$ cat src/rtl/multdiv_sequencer.sv
// multdiv_sequencer: execute-stage controller for the shared mult/div unit.
// It latches one request, pulses start, stalls until ready, then delivers the
// result. An exception or a watchdog timeout turns the result into a
// $rstatus code that is written to r30.
module multdiv_sequencer #(
  parameter int TIMEOUT  = 64,
  parameter int EXC_MULT = 4,
  parameter int EXC_DIV  = 5,
  parameter int RSTATUS  = 30
) (
  input  logic        clk_i,
  input  logic        rst_i,
  input  logic        req_valid_i,
  input  logic        req_op_i,
  input  logic [31:0] req_a_i,
  input  logic [31:0] req_b_i,
  input  logic [4:0]  req_rd_i,
  input  logic        flush_i,
  output logic        md_ctrl_MULT_o,
  output logic        md_ctrl_DIV_o,
  output logic [31:0] md_operandA_o,
  output logic [31:0] md_operandB_o,
  input  logic [31:0] md_result_i,
  input  logic        md_exception_i,
  input  logic        md_resultRDY_i,
  output logic        stall_o,
  output logic        res_valid_o,
  output logic [31:0] res_data_o,
  output logic [4:0]  res_rd_o,
  output logic        res_exc_o,
  output logic        err_timeout_o
);

  localparam int WDW = ($clog2(TIMEOUT + 1) > 6) ? $clog2(TIMEOUT + 1) : 6;
  localparam logic [WDW-1:0] WD_LAST = WDW'(TIMEOUT - 1);
  localparam logic [WDW-1:0] WD_MAX  = WDW'(TIMEOUT);

  typedef enum logic [2:0] {S_IDLE, S_ISSUE, S_BUSY, S_DRAIN, S_DONE} state_e;

  state_e          state_q, state_d;
  logic            op_q;
  logic [31:0]     a_q, b_q;
  logic [4:0]      rd_q;
  logic [31:0]     res_data_q;
  logic [4:0]      res_rd_q;
  logic            res_exc_q;
  logic [WDW-1:0]  wd_q, wd_d;
  logic            err_q;

  logic accept, capture, cap_fault, wd_inc, err_set, wd_hit, fault;

  // Next-state and per-state outputs.
  always_comb begin
    state_d        = state_q;
    accept         = 1'b0;
    capture        = 1'b0;
    cap_fault      = 1'b0;
    wd_inc         = 1'b0;
    err_set        = 1'b0;
    md_ctrl_MULT_o = 1'b0;
    md_ctrl_DIV_o  = 1'b0;
    stall_o        = 1'b0;
    res_valid_o    = 1'b0;
    // This is the TIMEOUT-th BUSY/DRAIN cycle. '>=' also covers a saturated
    // count carried into DRAIN.
    wd_hit         = (wd_q >= WD_LAST);
    case (state_q)
      S_IDLE: begin
        if (req_valid_i && !flush_i) begin
          accept  = 1'b1;
          stall_o = 1'b1;
          state_d = S_ISSUE;
        end
      end
      S_ISSUE: begin
        md_ctrl_MULT_o = ~op_q;
        md_ctrl_DIV_o  = op_q;
        stall_o        = 1'b1;
        state_d        = flush_i ? S_DRAIN : S_BUSY;
      end
      S_BUSY: begin
        stall_o = 1'b1;
        wd_inc  = 1'b1;
        if (flush_i) begin
          // A result that arrives in the same cycle as flush is dropped.
          state_d = md_resultRDY_i ? S_IDLE : S_DRAIN;
        end else if (md_resultRDY_i) begin
          capture = 1'b1;
          state_d = S_DONE;
        end else if (wd_hit) begin
          capture   = 1'b1;
          cap_fault = 1'b1;
          err_set   = 1'b1;
          state_d   = S_DONE;
        end
      end
      S_DRAIN: begin
        stall_o = req_valid_i;
        wd_inc  = 1'b1;
        if (md_resultRDY_i) begin
          state_d = S_IDLE;
        end else if (wd_hit) begin
          err_set = 1'b1;
          state_d = S_IDLE;
        end
      end
      S_DONE: begin
        res_valid_o = ~flush_i;
        state_d     = S_IDLE;
      end
      default: state_d = S_IDLE;
    endcase
  end

  assign fault = cap_fault | md_exception_i;

  // Watchdog: cleared when a request is accepted, counts BUSY/DRAIN cycles,
  // and saturates.
  always_comb begin
    wd_d = wd_q;
    if (accept)                       wd_d = '0;
    else if (wd_inc && wd_q != WD_MAX) wd_d = wd_q + 1'b1;
  end

  // State, latched request, captured result and sticky error.
  always_ff @(posedge clk_i or posedge rst_i) begin
    if (rst_i) begin
      state_q    <= S_IDLE;
      op_q       <= 1'b0;
      a_q        <= '0;
      b_q        <= '0;
      rd_q       <= '0;
      res_data_q <= '0;
      res_rd_q   <= '0;
      res_exc_q  <= 1'b0;
      wd_q       <= '0;
      err_q      <= 1'b0;
    end else begin
      state_q <= state_d;
      wd_q    <= wd_d;
      if (accept) begin
        op_q <= req_op_i;
        a_q  <= req_a_i;
        b_q  <= req_b_i;
        rd_q <= req_rd_i;
      end
      if (capture) begin
        res_data_q <= fault ? (op_q ? 32'(EXC_DIV) : 32'(EXC_MULT)) : md_result_i;
        res_rd_q   <= fault ? 5'(RSTATUS) : rd_q;
        res_exc_q  <= fault;
      end
      if (err_set) err_q <= 1'b1;
    end
  end

  assign md_operandA_o = a_q;
  assign md_operandB_o = b_q;
  assign res_data_o    = res_data_q;
  assign res_rd_o      = res_rd_q;
  assign res_exc_o     = res_exc_q;
  assign err_timeout_o = err_q;

endmodule
$ cat config.mk
export PLATFORM = asap7
export DESIGN_NAME = multdiv_sequencer
export DESIGN_NICKNAME = d
export VERILOG_FILES = /design/src/rtl/multdiv_sequencer.sv
export SDC_FILE = /design/constraint.sdc
export NUM_CORES = 1
export LEC_CHECK = 0
export BUFFER_PORTS_ARGS = -buffer_cell BUFx4_ASAP7_75t_R
export CAP_MARGIN = 20
export CORE_AREA = 3 3 19.3 19.5
export CORNER = TC
export CTS_CLUSTER_SIZE = 10
export DETAILED_ROUTE_END_ITERATION = 8
export DIE_AREA = 0 0 22.3 22.5
export PLACE_DENSITY_LB_ADDON = 0.1
export SLEW_MARGIN = 5
export SYNTH_ARGS = -nofsm -noshare
export SYNTH_HDL_FRONTEND = slang
export SYNTH_SLANG_ARGS = --single-unit
$ cat constraint.sdc
# times in ps, capacitances in fF
create_clock -name clk_i -period 370 [get_ports clk_i]
set_input_delay 74 -clock clk_i [delete_from_list [all_inputs] [get_ports clk_i]]
set_output_delay 74 -clock clk_i [all_outputs]
set_load 1 [all_outputs]
* Word level (Yosys, flattened, before mapping)
Index checks and enable logic that the tools add are counted.
Word-level totals: flip-flop bits (word level) 119, output and inout port bits 107, logic and storage cells 60
Operators by class: add/sub/neg operators 1, magnitude comparators 1, eq/ne operators 8, multiplexer cells 29, bitwise operators 3, reduce and logical (&&, ||, !) cells 8
Operators with widths (number):
- $mux 32 | 1
- $mux 3 | 6
- $mux 1 | 15
- $mux 7 | 2
- $pmux 3 s4 | 1
- $add 7x1->7 const B | 1
- $ge 7x6->1 const B | 1
- $ne 7x7->1 const B | 1
- $eq 3x2->1 const B | 2
- $mux 5 | 1
- $ne 4x4->1 const B | 1
- $reduce_or 2->1 | 2
- $eq 3x1->1 const B | 1
- $eq 3x3->1 const B | 1
- $logic_not 3->1 | 1
- $ne 3x3->1 const B | 1
- $pmux 1 s3 | 1
- $reduce_and 3->1 | 1
- $logic_and 1x1->1 | 2
- $mux 2 | 1
- $ne 2x2->1 const B | 1
- $not 1->1 | 2
- $pmux 1 s2 | 1
- $reduce_bool 2->1 | 1
- other kinds (2) | 2

* Logic depth before layout (Yosys ltp)
Gate-level depths: netlist of the first run.
word-level depth 7, depth in mapped cells 7

* Least setup slack after synthesis of the first run
Ideal clock, no wire load.
path type input to register, start point input flush_i, end point register res_data_q[2] (netlist: res_data_o[2]), arrival time 245.0 ps, data required time 341.5 ps, slack 96.5 ps, stages 6, cells stage by stage BUFx2 > OR4x1 > OR2x6 > BUFx12f > BUFx12f > AOI22x1
Between the ends: cells in the longest elaborated chain, start to end 4
Ends and longest elaborated chain:
- from (decl) | line 18 | input logic flush_i,
- $mux 1 | line 84 | if (flush_i) begin
- $mux 1 | line 67 | case (state_q)
- $or 1x1->1 | line 115 | assign fault = cap_fault | md_exception_i;
- $mux 32 | line 148 | res_data_q <= fault ? (op_q ? 32'(EXC_DIV) : 32'(EXC_MULT)) : md_result_i;
- to (signal assigned) | line 148
- to (decl) | line 44 | logic [31:0] res_data_q;
Parallel ways exist; a longest one is shown, timed or not. A chain may end at the register's enable or synchronous reset.

* Final worst setup path of the first run
start point register state_q[0], end point output md_ctrl_MULT_o
Between the ends: cells in the longest elaborated chain, start to end 2
Ends and longest elaborated chain:
- from (decl) | line 40 | state_e state_q, state_d;
- from (signal assigned) | line 139 | state_q <= state_d;
- $eq 3x1->1 | line 67
- $mux 1 | line 67
- to (decl) | line 19 | output logic md_ctrl_MULT_o,
No other way between the ends.

==> impl_metrics.csv, run 1 <==
group,metric,value,unit
run_status,status,"finished, final reports clean",
clocking,clockBufferDepth,2,
die,start_util,29.6,%
power,vdd_drop_max,5.33,mV
power,power.internal,1.35,mW
power,p_seq_share,37.9,%
grt,grt_pass1_vias,5429,
timing,fmax,2.88,GHz
route,m3_length,857,um
route,firstDrtPassIters,4,
clocking,clkTransAtPathRegs,16,ps
power,power_frac_comb,41.8,%
synth,synth_top_area_share,58.0,%
worst_setup_path,crit_family,"flip-flops",
die,ios,215,
grt,gr-usage-m4,5.61,%
clocking,cts_tree,"done",
grt,grt_max_degree,85,
worst_setup_path,cpMaxStageDelayCell,"DFFASRHQNx1",
worst_setup_path,slowest_delay,89,ps
timing,fin_crit,348,ps
synth,ys_ff_latch,119,
synth,ys_seq_area_share,58.0,%
route,wl_m4,448,um
timing,tightest_slew,164,ps
worst_setup_path,cp-start-kind,"flip-flop",
synth,synth_cell_type_count,35,
timing,period_share,94.0,%
worst_setup_path,cp.arrival,274,ps
die,die_area,502,um2
power,p_per_area,17600,mW/mm2
grt,grt_use_total,5.49,%
timing,max_slew_margin,48.9,%
clocking,cts_resized,0,
place,preCtsSetupSlack,66.4,ps
route,wl_m2,777,um
worst_setup_path,crit_fanout,8,
worst_setup_path,r2r-end,"md_operandA_o[13]",
synth,yosys_most_used_dff,"DFFASRHQNx1",
synth,synth_area_leaders,"DFFASRHQNx1 58%, OA21x2 9.8%, NAND2x1 8.3%",
power,p_leak,82.7,nW
route,postRouteWirelength,2.31,mm
route,drt-vias-per-instance,5.89,
timing,setup_ws,22.2,ps
power,switching_power,0.613,mW
grt,grt-busiest-layer,"M2",
clocking,clk_latency,82,ps
route,vias,5664,
grt,use_m2,10.3,%
worst_setup_path,rrSetupSlack,57,ps
worst_hold_path,min_path_cells,2,
worst_setup_path,crit_buf_inv,2,
worst_setup_path,reg2reg_from,"state_q[1]",
grt,grt_pass1_wl,3.38,mm
grt,grt.overflow.total,0,
synth,syn_area_per_cell,0.155,um2
clocking,cts_buffers,17,
clocking,clock_sinks,119,
layout,drive_gt1_share,41.3,%
clocking,postCtsSetupBuffers,0,
worst_setup_path,cp_cell_sequence,"INVx3, AND2x2, AND3x1, BUFx4",
synth,yosysWarnings,1,
route,drc,0,
worst_hold_path,hp-class,"input port to flip-flop",
synth,synthesis.area,77.8,um2
die,fp.dieW,22.3,um
die,core_area,263,um2
worst_setup_path,end_kind,"output port",
worst_hold_path,hold_end,"res_data_o[8]",
flow_run,maxCapViolCount,0,
timing,setup_violations,0,
synth,yosys.area.top_type,"DFFASRHQNx1",
timing,final_max_slew_viol_count,0,
clocking,postCtsHoldBufs,0,
power,sw_frac_of_total,31.3,%
timing,final_hold_viol_count,0,
route,ant_nets,0,
timing,rsz0062_at_grt,"no",
grt,m3_usage,8.40,%
synth,syn_inst,501,
clocking,htree_levels,4,
power,pwr-share-clk,20.3,%
worst_setup_path,cp.required,296,ps
synth,async_flop_share,100,%
layout,nets,939,
timing,finClkSkew,4.90,ps
die,rows,60,
route,drt_iter0_drc,127,
timing,setup_tns,0,ps
route,routedWlPerCell,2.40,um
die,die_h,22.5,um
worst_setup_path,crit_type,"flip-flop to output port",
layout,antenna_cells,0,
clocking,cts-root-buf,"BUFx4",
place,dp.final_hpwl,1.84,mm
worst_setup_path,crit_cells,4,
place,place.port_buffers,214,
layout,syn2layout_area_growth,43.5,%
worst_hold_path,worstHoldStart,"md_result_i[8]",
place,place_congestion,0.528,
worst_setup_path,reg2regPathDepth,6,
power by group through the flow:
stage | Sequential [mW] | Combinational (mW) | Clock (mW)
2_1_floorplan | 0.729 | 0.490 | 0
3_3_place_gp | 0.751 | 0.833 | 0
3_5_place_dp | 0.751 | 0.838 | 0
4_1_cts | 0.745 | 0.841 | 0.406
5_1_grt | 0.755 | 0.875 | 0.418
6_report | 0.743 | 0.821 | 0.398
cells by family (layout without fill, tap and decap cells):
logic type / after synthesis / count (layout) / share of synthesized area, %
AO/OA/AOI/OAI: 127 / 127 / 18.8
XOR/XNOR: 3 / 3 / 0.618
buffers and inverters: 144 / 367 / 9.97
flip-flops: 119 / 119 / 58.0
other: 1 / 119 / 0.0562
AND/OR/NAND/NOR: 107 / 107 / 12.6
state kept, by name, indices dropped and copies added (netlist names):
| name | cells |
|---|---|
| err_timeout_o | 1 |
| res_rd_o | 5 |
| res_exc_o | 1 |
| op_q | 1 |
| state_q | 3 |
| wd_q | 7 |
| md_operandA_o | 32 |
| res_data_o | 32 |
| md_operandB_o | 32 |
| rd_q | 5 |
synthesized netlist by cell type, types with 2 or more instances:
cell	number
AND2x2	5
AND3x1	9
AND4x1	5
AO21x1	2
AO22x1	29
AO22x2	3
AOI22x1	5
BUFx12f	2
BUFx2	17
BUFx3	7
DFFASRHQNx1	119
INVx1	114
NAND2x1	74
OA211x2	3
OA21x2	75
OAI21x1	5
OR2x2	2
OR3x1	3
OR4x1	4
OR5x1	2
XOR2x2	2
layout make-up:
class / count / area, um2
Clock buffer: 18 / 3.57
Clock inverter: 12 / 1.39
Fill cell: 1340 / 152
Inverter: 116 / 5.15
Multi-Input combinational cell: 237 / 24.9
Sequential cell: 119 / 45.1
Tap cell: 120 / 3.50
Tie cell: 119 / 5.21
Timing Repair Buffer: 221 / 22.9
cell usage in the layout, fill, tap and decap left out, types with 2 or more instances in the layout:
| cell | n |
|---|---|
| BUFx4 | 215 |
| DFFASRHQNx1 | 119 |
| TIEHIx1 | 119 |
| INVx1 | 113 |
| OA21x2 | 75 |
| NAND2x1 | 74 |
| AO22x1 | 29 |
| BUFx10 | 19 |
| AND3x1 | 9 |
| AND4x1 | 5 |
| OAI21x1 | 5 |
| AOI22x1 | 5 |
| AND2x2 | 5 |
| INVx3 | 4 |
| OR4x1 | 4 |
| INVx4 | 4 |
| INVx6 | 4 |
| OR3x1 | 3 |
| OA211x2 | 3 |
| AO22x2 | 3 |
| BUFx6f | 3 |
| OR2x2 | 2 |
| AO21x1 | 2 |
| OR5x1 | 2 |
| XOR2x2 | 2 |
| BUFx3 | 2 |
through the flow:
step | util, % | power [mW] | area, um2 | hold slack, ps | instances
3_5_place_dp | 40.5 | 1.59 | 107 | 57.9 | 932
5_1_grt | 42.4 | 2.05 | 112 | 11.2 | 962
6_report | 42.4 | 1.96 | 112 | 17.4 | 962
2_1_floorplan | - | 1.22 | 83.0 | 55.0 | 619
3_3_place_gp | 40.5 | 1.58 | 107 | 56.8 | 932
4_1_cts | 42.4 | 1.99 | 112 | 14.4 | 962
metal layers:
metal	part of all wire [%]	vias up
M1	-	2117
M2	34	3060
M3	37	362
M4	19	123
M5	9.9	2
M6	0	0
M7	0	-
worst max path at each step:
| stage | from | to | slack [ps] |
|---|---|---|---|
| 6_report | state_q[0] | md_ctrl_MULT_o | 22 |
| 5_1_grt | state_q[0] | md_ctrl_MULT_o | 9 |
| 4_1_cts | state_q[0] | md_ctrl_MULT_o | 19 |
| 3_5_place_dp | state_q[2] | res_data_o[14] | 66 |
| 3_3_place_gp | req_valid_i | md_operandA_o[6] | 72 |
| 2_1_floorplan | flush_i | res_data_o[2] | 96 |
(Power assumes the default switching activity.)
==> inputs of run 2 (changes only) <==
--- a/config.mk
+++ b/config.mk
@@ -9,10 +9,11 @@
 export CAP_MARGIN = 20
 export CORE_AREA = 3 3 19.3 19.5
 export CORNER = TC
-export CTS_CLUSTER_SIZE = 10
+export CTS_CLUSTER_SIZE = 30
 export DETAILED_ROUTE_END_ITERATION = 8
 export DIE_AREA = 0 0 22.3 22.5
-export PLACE_DENSITY_LB_ADDON = 0.1
+export PLACE_DENSITY = 0.61
+export SETUP_SLACK_MARGIN = 5.0
 export SLEW_MARGIN = 5
 export SYNTH_ARGS = -nofsm -noshare
 export SYNTH_HDL_FRONTEND = slang
==> run 2 against run 1 <==
  * Wire length decreased by 2.7%
  * Maximum frequency about the same
  * Hold slack got worse by 0.35 ps
  * Final area increased by 0.63%
  * Worst setup slack about the same
  * Die area unchanged
  * Final cell count increased by 0.73%
  * Total power increased by 0.40%
  * Core utilization increased by 0.27 points
  * Sequential cell count unchanged
  * Critical path type unchanged
  * Critical endpoint unchanged
  * Largest cell class unchanged
==> impl_metrics.csv, run 2 (synthesis gave the netlist of run 1 again) <==
group,metric,value,unit
layout,fin_cells,969,
clocking,cts_resized,0,
grt,grt_max_degree,50,
place,dp_cells,937,
clocking,clkTransAtPathRegs,17,ps
layout,nFillCells,1332,
timing,fin_crit,348,ps
timing,period_share,94.0,%
worst_setup_path,reg2reg_from,"state_q[2]",
die,start_util,29.6,%
place,dp.final_hpwl,1.80,mm
power,p_leak,83.8,nW
worst_setup_path,crit_type,"flip-flop to output port",
timing,setup_tns,0,ps
layout,drive_gt1_share,41.8,%
grt,grt_pass1_wl,3.29,mm
flow_run,maxCapViolCount,0,
clocking,postCtsSetupBuffers,0,
clocking,clockBufferDepth,2,
timing,max_slew_margin,51.5,%
route,firstDrtPassIters,4,
run_status,status,"finished, final reports clean",
route,wl_m2,837,um
grt,grt_pass1_vias,5130,
power,vdd_drop_max,5.98,mV
worst_setup_path,reg2regPathDepth,4,
die,rows,60,
layout,nets,944,
timing,rsz0062_at_grt,"no",
route,drt-vias-per-instance,5.85,
worst_hold_path,worstHoldStart,"md_result_i[7]",
worst_setup_path,cp.arrival,274,ps
route,wl_m4,483,um
clocking,clock_sinks,119,
route,routedWlPerCell,2.32,um
clocking,clk_latency,82,ps
die,die_area,502,um2
layout,antenna_cells,0,
timing,fmax,2.87,GHz
grt,grt_use_total,5.38,%
route,m3_length,757,um
worst_setup_path,rrSetupSlack,64,ps
die,fp.dieW,22.3,um
layout,mostFrequentLayoutCells,"215 x BUFx4, 119 x DFFASRHQNx1, 119 x TIEHIx1",
clocking,cts_tree,"done",
worst_hold_path,hp-class,"input port to flip-flop",
route,vias,5665,
die,die_h,22.5,um
power,p_per_area,17500,mW/mm2
grt,grt.overflow.total,0,
power,power,1.97,mW
clocking,cts-root-buf,"BUFx4",
layout,regArea,45.1,um2
route,ant_nets,0,
clocking,postCtsHoldBufs,0,
clocking,htree_levels,4,
timing,final_max_slew_viol_count,0,
place,place.port_buffers,214,
timing,setup_violations,0,
worst_setup_path,crit_fanout,8,
worst_setup_path,cp-start-kind,"flip-flop",
timing,tightest_slew,155,ps
layout,multi_input_comb_area,24.9,um2
worst_setup_path,critPathLaunch,"state_q[0]",
die,ios,215,
worst_setup_path,cp.required,296,ps
route,postRouteWirelength,2.25,mm
timing,holdWs,17.0,ps
layout,syn2layout_area_growth,44.4,%
worst_setup_path,end_kind,"output port",
worst_hold_path,min_path_cells,2,
timing,finClkSkew,4.49,ps
clocking,cts_buffers,17,
timing,final_hold_viol_count,0,
layout,layout_commonest_cell,"BUFx4",
route,drc,0,
place,place_congestion,0.520,
route,drt_iter0_drc,76,
die,core_area,263,um2
run 2: cell count changes in the layout (fill, tap and decap cells not counted):
cell    previous run  this run
INVx5              1         5
BUFx3              2         5
BUFx6f             3         6
INVx6              4         1
INVx4              4         2
BUFx10            19        18
BUFx2              0         1
BUFx8              0         1
INVx3              4         5
run 2: area by class of cell:
type / count / share of cell area, %
tie cells: 119 / 4.63
clock inverters: 12 / 1.19
inverters: 116 / 4.58
multi-input cells: 237 / 22.2
flip-flops and latches: 119 / 40.1
clock buffers: 20 / 3.40
repair buffers: 226 / 20.8
well taps: 120 / 3.11
run 2: layer usage:
metal	GRT usage, %	up-vias	share of wire (%)
M1	-	2129	-
M2	11.2	3055	37
M3	7.36	383	34
M4	5.96	96	21
M5	2.73	2	7.6
M6	0	0	0
M7	0	-	0
run 2: worst paths after layout:
path | endpoint
max | md_ctrl_MULT_o
min | res_data_o[7]
max reg2reg | res_data_o[16]
min reg2reg | res_rd_o[3]
max in group asynchronous | md_operandB_o[4]
min in group asynchronous | res_data_o[5]
run 2: critical path: stages, from the launching register on:
cell	delay, ps
DFFASRHQNx1	88
INVx3	22
AND2x2	29
AND3x1	26
BUFx4	25
run 2: where the power goes:
part | internal (mW) | switching (mW)
Sequential | 0.622 | 0.116
Clock | 0.229 | 0.176
Combinational | 0.512 | 0.315
Total | 1.36 | 0.607
run 2: through the flow:
stage / instance area (um2) / utilization [%] / setup slack (ps)
final: 112 / 42.7 / 22.2
after global routing: 112 / 42.7 / 7.11
after CTS: 112 / 42.7 / 18.3
after detailed placement: 107 / 40.7 / 59.9
after global placement: 107 / 40.7 / 63.4
after floorplan: 83.0 / - / 96.5
==> inputs of run 3 (changes only) <==
==> constraint.sdc (replaced) <==
# times in ps, capacitances in fF
create_clock -name clk_i -period 370 [get_ports clk_i]
set_input_delay 74 -clock clk_i [delete_from_list [all_inputs] [get_ports clk_i]]
set_output_delay 74 -clock clk_i [all_outputs]
set_load 5 [all_outputs]
==> run 3 against run 2 <==
  * Clock power about the same
  * Via count decreased by 0.11%
  * Worst setup slack improved by 6.2 ps
  * Hold slack about the same
  * Wire length increased by 0.18%
  * Final area increased by 0.23%
  * Count of clock-buffer cells in the layout unchanged
  * First-iteration DRC count increased by 13%
  * Sequential cell count unchanged
  * Final cell count increased by 0.31%
  * Die area unchanged
  * Largest power group unchanged
==> impl_metrics.csv, run 3 (synthesis gave the netlist of run 1 again) <==
group,metric,value,unit
run_status,status,"finished, final reports clean",
power,sw_frac_of_total,38.2,%
die,die_h,22.5,um
timing,fin_crit,342,ps
clocking,htree_levels,4,
timing,fmax,2.93,GHz
layout,nFillCells,1335,
timing,final_max_slew_viol_count,0,
timing,setup_tns,0,ps
worst_setup_path,crit_family,"flip-flops",
layout,layout_commonest_cell,"BUFx4",
worst_setup_path,critPathLaunch,"state_q[2]",
power,pwr-share-clk,18.2,%
worst_setup_path,cpMaxStageDelayCell,"DFFASRHQNx1",
timing,setup_violations,0,
die,ios,215,
die,fp.dieW,22.3,um
die,start_util,29.6,%
worst_setup_path,reg2reg_from,"state_q[2]",
place,preCtsSetupSlack,59.9,ps
clocking,cts-root-buf,"BUFx4",
place,place.port_buffers,214,
worst_setup_path,cp.required,296,ps
die,die_area,502,um2
power,switching_power,0.850,mW
worst_setup_path,r2r-end,"res_data_o[22]",
layout,nets,947,
power,power_frac_comb,48.9,%
grt,grt_max_degree,50,
layout,stdcell_area,113,um2
timing,finClkSkew,4.48,ps
clocking,clkTransAtPathRegs,17,ps
clocking,clock_sinks,119,
clocking,postCtsSetupBuffers,0,
grt,grt.overflow.total,0,
layout,syn2layout_area_growth,44.8,%
route,ant_nets,0,
worst_setup_path,crit_end,"res_valid_o",
timing,setup_ws,28.4,ps
worst_setup_path,cp-start-kind,"flip-flop",
power,p_seq_share,32.9,%
grt,grt_pass1_vias,5130,
worst_setup_path,slowest_delay,85,ps
worst_setup_path,reg2regPathDepth,4,
clocking,cts_resized,0,
route,drt_iter0_drc,86,
timing,rsz0062_at_grt,"no",
power,power.internal,1.38,mW
worst_setup_path,crit_fanout,9,
place,dp_cells,937,
timing,final_hold_viol_count,0,
worst_setup_path,crit_type,"flip-flop to output port",
power,p_per_area,19800,mW/mm2
power,vdd_drop_max,7.46,mV
timing,period_share,92.3,%
route,drt-vias-per-instance,5.82,
place,dp.final_hpwl,1.80,mm
clocking,clk_latency,82,ps
power,p_leak,84.1,nW
die,rows,60,
layout,mostFrequentLayoutCells,"215 x BUFx4, 119 x DFFASRHQNx1, 119 x TIEHIx1",
worst_setup_path,cp.arrival,268,ps
route,routedWlPerCell,2.32,um
worst_setup_path,end_kind,"output port",
place,postPlaceCellArea,107,um2
worst_setup_path,cp_cell_sequence,"INVx2, AND4x1, BUFx4",
route,postRouteWirelength,2.25,mm
route,firstDrtPassIters,4,
grt,grt_pass1_wl,3.29,mm
timing,max_slew_margin,51.6,%
grt,grt_use_total,5.38,%
clocking,cts_buffers,17,
route,vias,5659,
layout,drive_gt1_share,42.0,%
worst_setup_path,rrSetupSlack,64,ps
clocking,clockBufferDepth,2,
flow_run,maxCapViolCount,0,
route,drc,0,
place,place_congestion,0.520,
worst_setup_path,crit_cells,3,
layout,fin_cells,972,
die,core_area,263,um2
timing,tightest_slew,155,ps
worst_hold_path,hp-class,"input port to flip-flop",
clocking,postCtsHoldBufs,0,
worst_setup_path,crit_buf_inv,2,
layout,antenna_cells,0,
clocking,cts_tree,"done",
-- run 3: changes by cell type in the layout (fill, tap and decap cells not counted) --
| cell | before | now |
|---|---|---|
| BUFx3 | 5 | 8 |
-- run 3: worst min-delay path by stage --
| stage | start | to | cells past startpoint |
|---|---|---|---|
| after floorplan | res_data_o[2] | res_data_o[2] | 1 |
| after global placement | res_data_o[2] | res_data_o[2] | 1 |
| after detailed placement | res_data_o[2] | res_data_o[2] | 1 |
| after CTS | md_result_i[21] | res_data_o[21] | 2 |
| after global routing | md_result_i[5] | res_data_o[5] | 2 |
| final | md_result_i[7] | res_data_o[7] | 2 |
-- run 3: final cells by class --
cell class / count / area [um2] / share of cell area (%)
flip-flops and latches: 119 / 45.1 / 40.0
multi-input cells: 237 / 24.9 / 22.1
repair buffers: 229 / 23.6 / 21.0
tie cells: 119 / 5.21 / 4.62
inverters: 116 / 5.15 / 4.57
clock buffers: 20 / 3.82 / 3.39
well taps: 120 / 3.50 / 3.11
clock inverters: 12 / 1.34 / 1.19
-- run 3: stage by stage --
| step | util [%] | hold slack (ps) | total power [mW] |
|---|---|---|---|
| 4_1_cts | 42.7 | 14.0 | 2.25 |
| 3_3_place_gp | 40.7 | 56.6 | 1.83 |
| 2_1_floorplan | - | 55.0 | 1.46 |
| 5_1_grt | 42.8 | 8.59 | 2.31 |
| 3_5_place_dp | 40.7 | 57.8 | 1.84 |
| 6_report | 42.8 | 17.0 | 2.23 |
-- run 3: per-layer routing --
layer | global-route usage [%] | vias up | wire length (um)
M1 | - | 2135 | -
M2 | 11.2 | 3056 | 843
M3 | 7.36 | 371 | 759
M4 | 5.96 | 95 | 478
M5 | 2.73 | 2 | 171
M6 | 0 | 0 | 0
M7 | 0 | - | 0
-- run 3: power by group through the flow --
| stage | sequential, mW | clock [mW] | combinational (mW) |
|---|---|---|---|
| final | 0.732 | 0.405 | 1.09 |
| after global routing | 0.745 | 0.426 | 1.14 |
| after CTS | 0.740 | 0.414 | 1.09 |
| after detailed placement | 0.746 | 0 | 1.09 |
| after global placement | 0.748 | 0 | 1.08 |
| after floorplan | 0.729 | 0 | 0.732 |
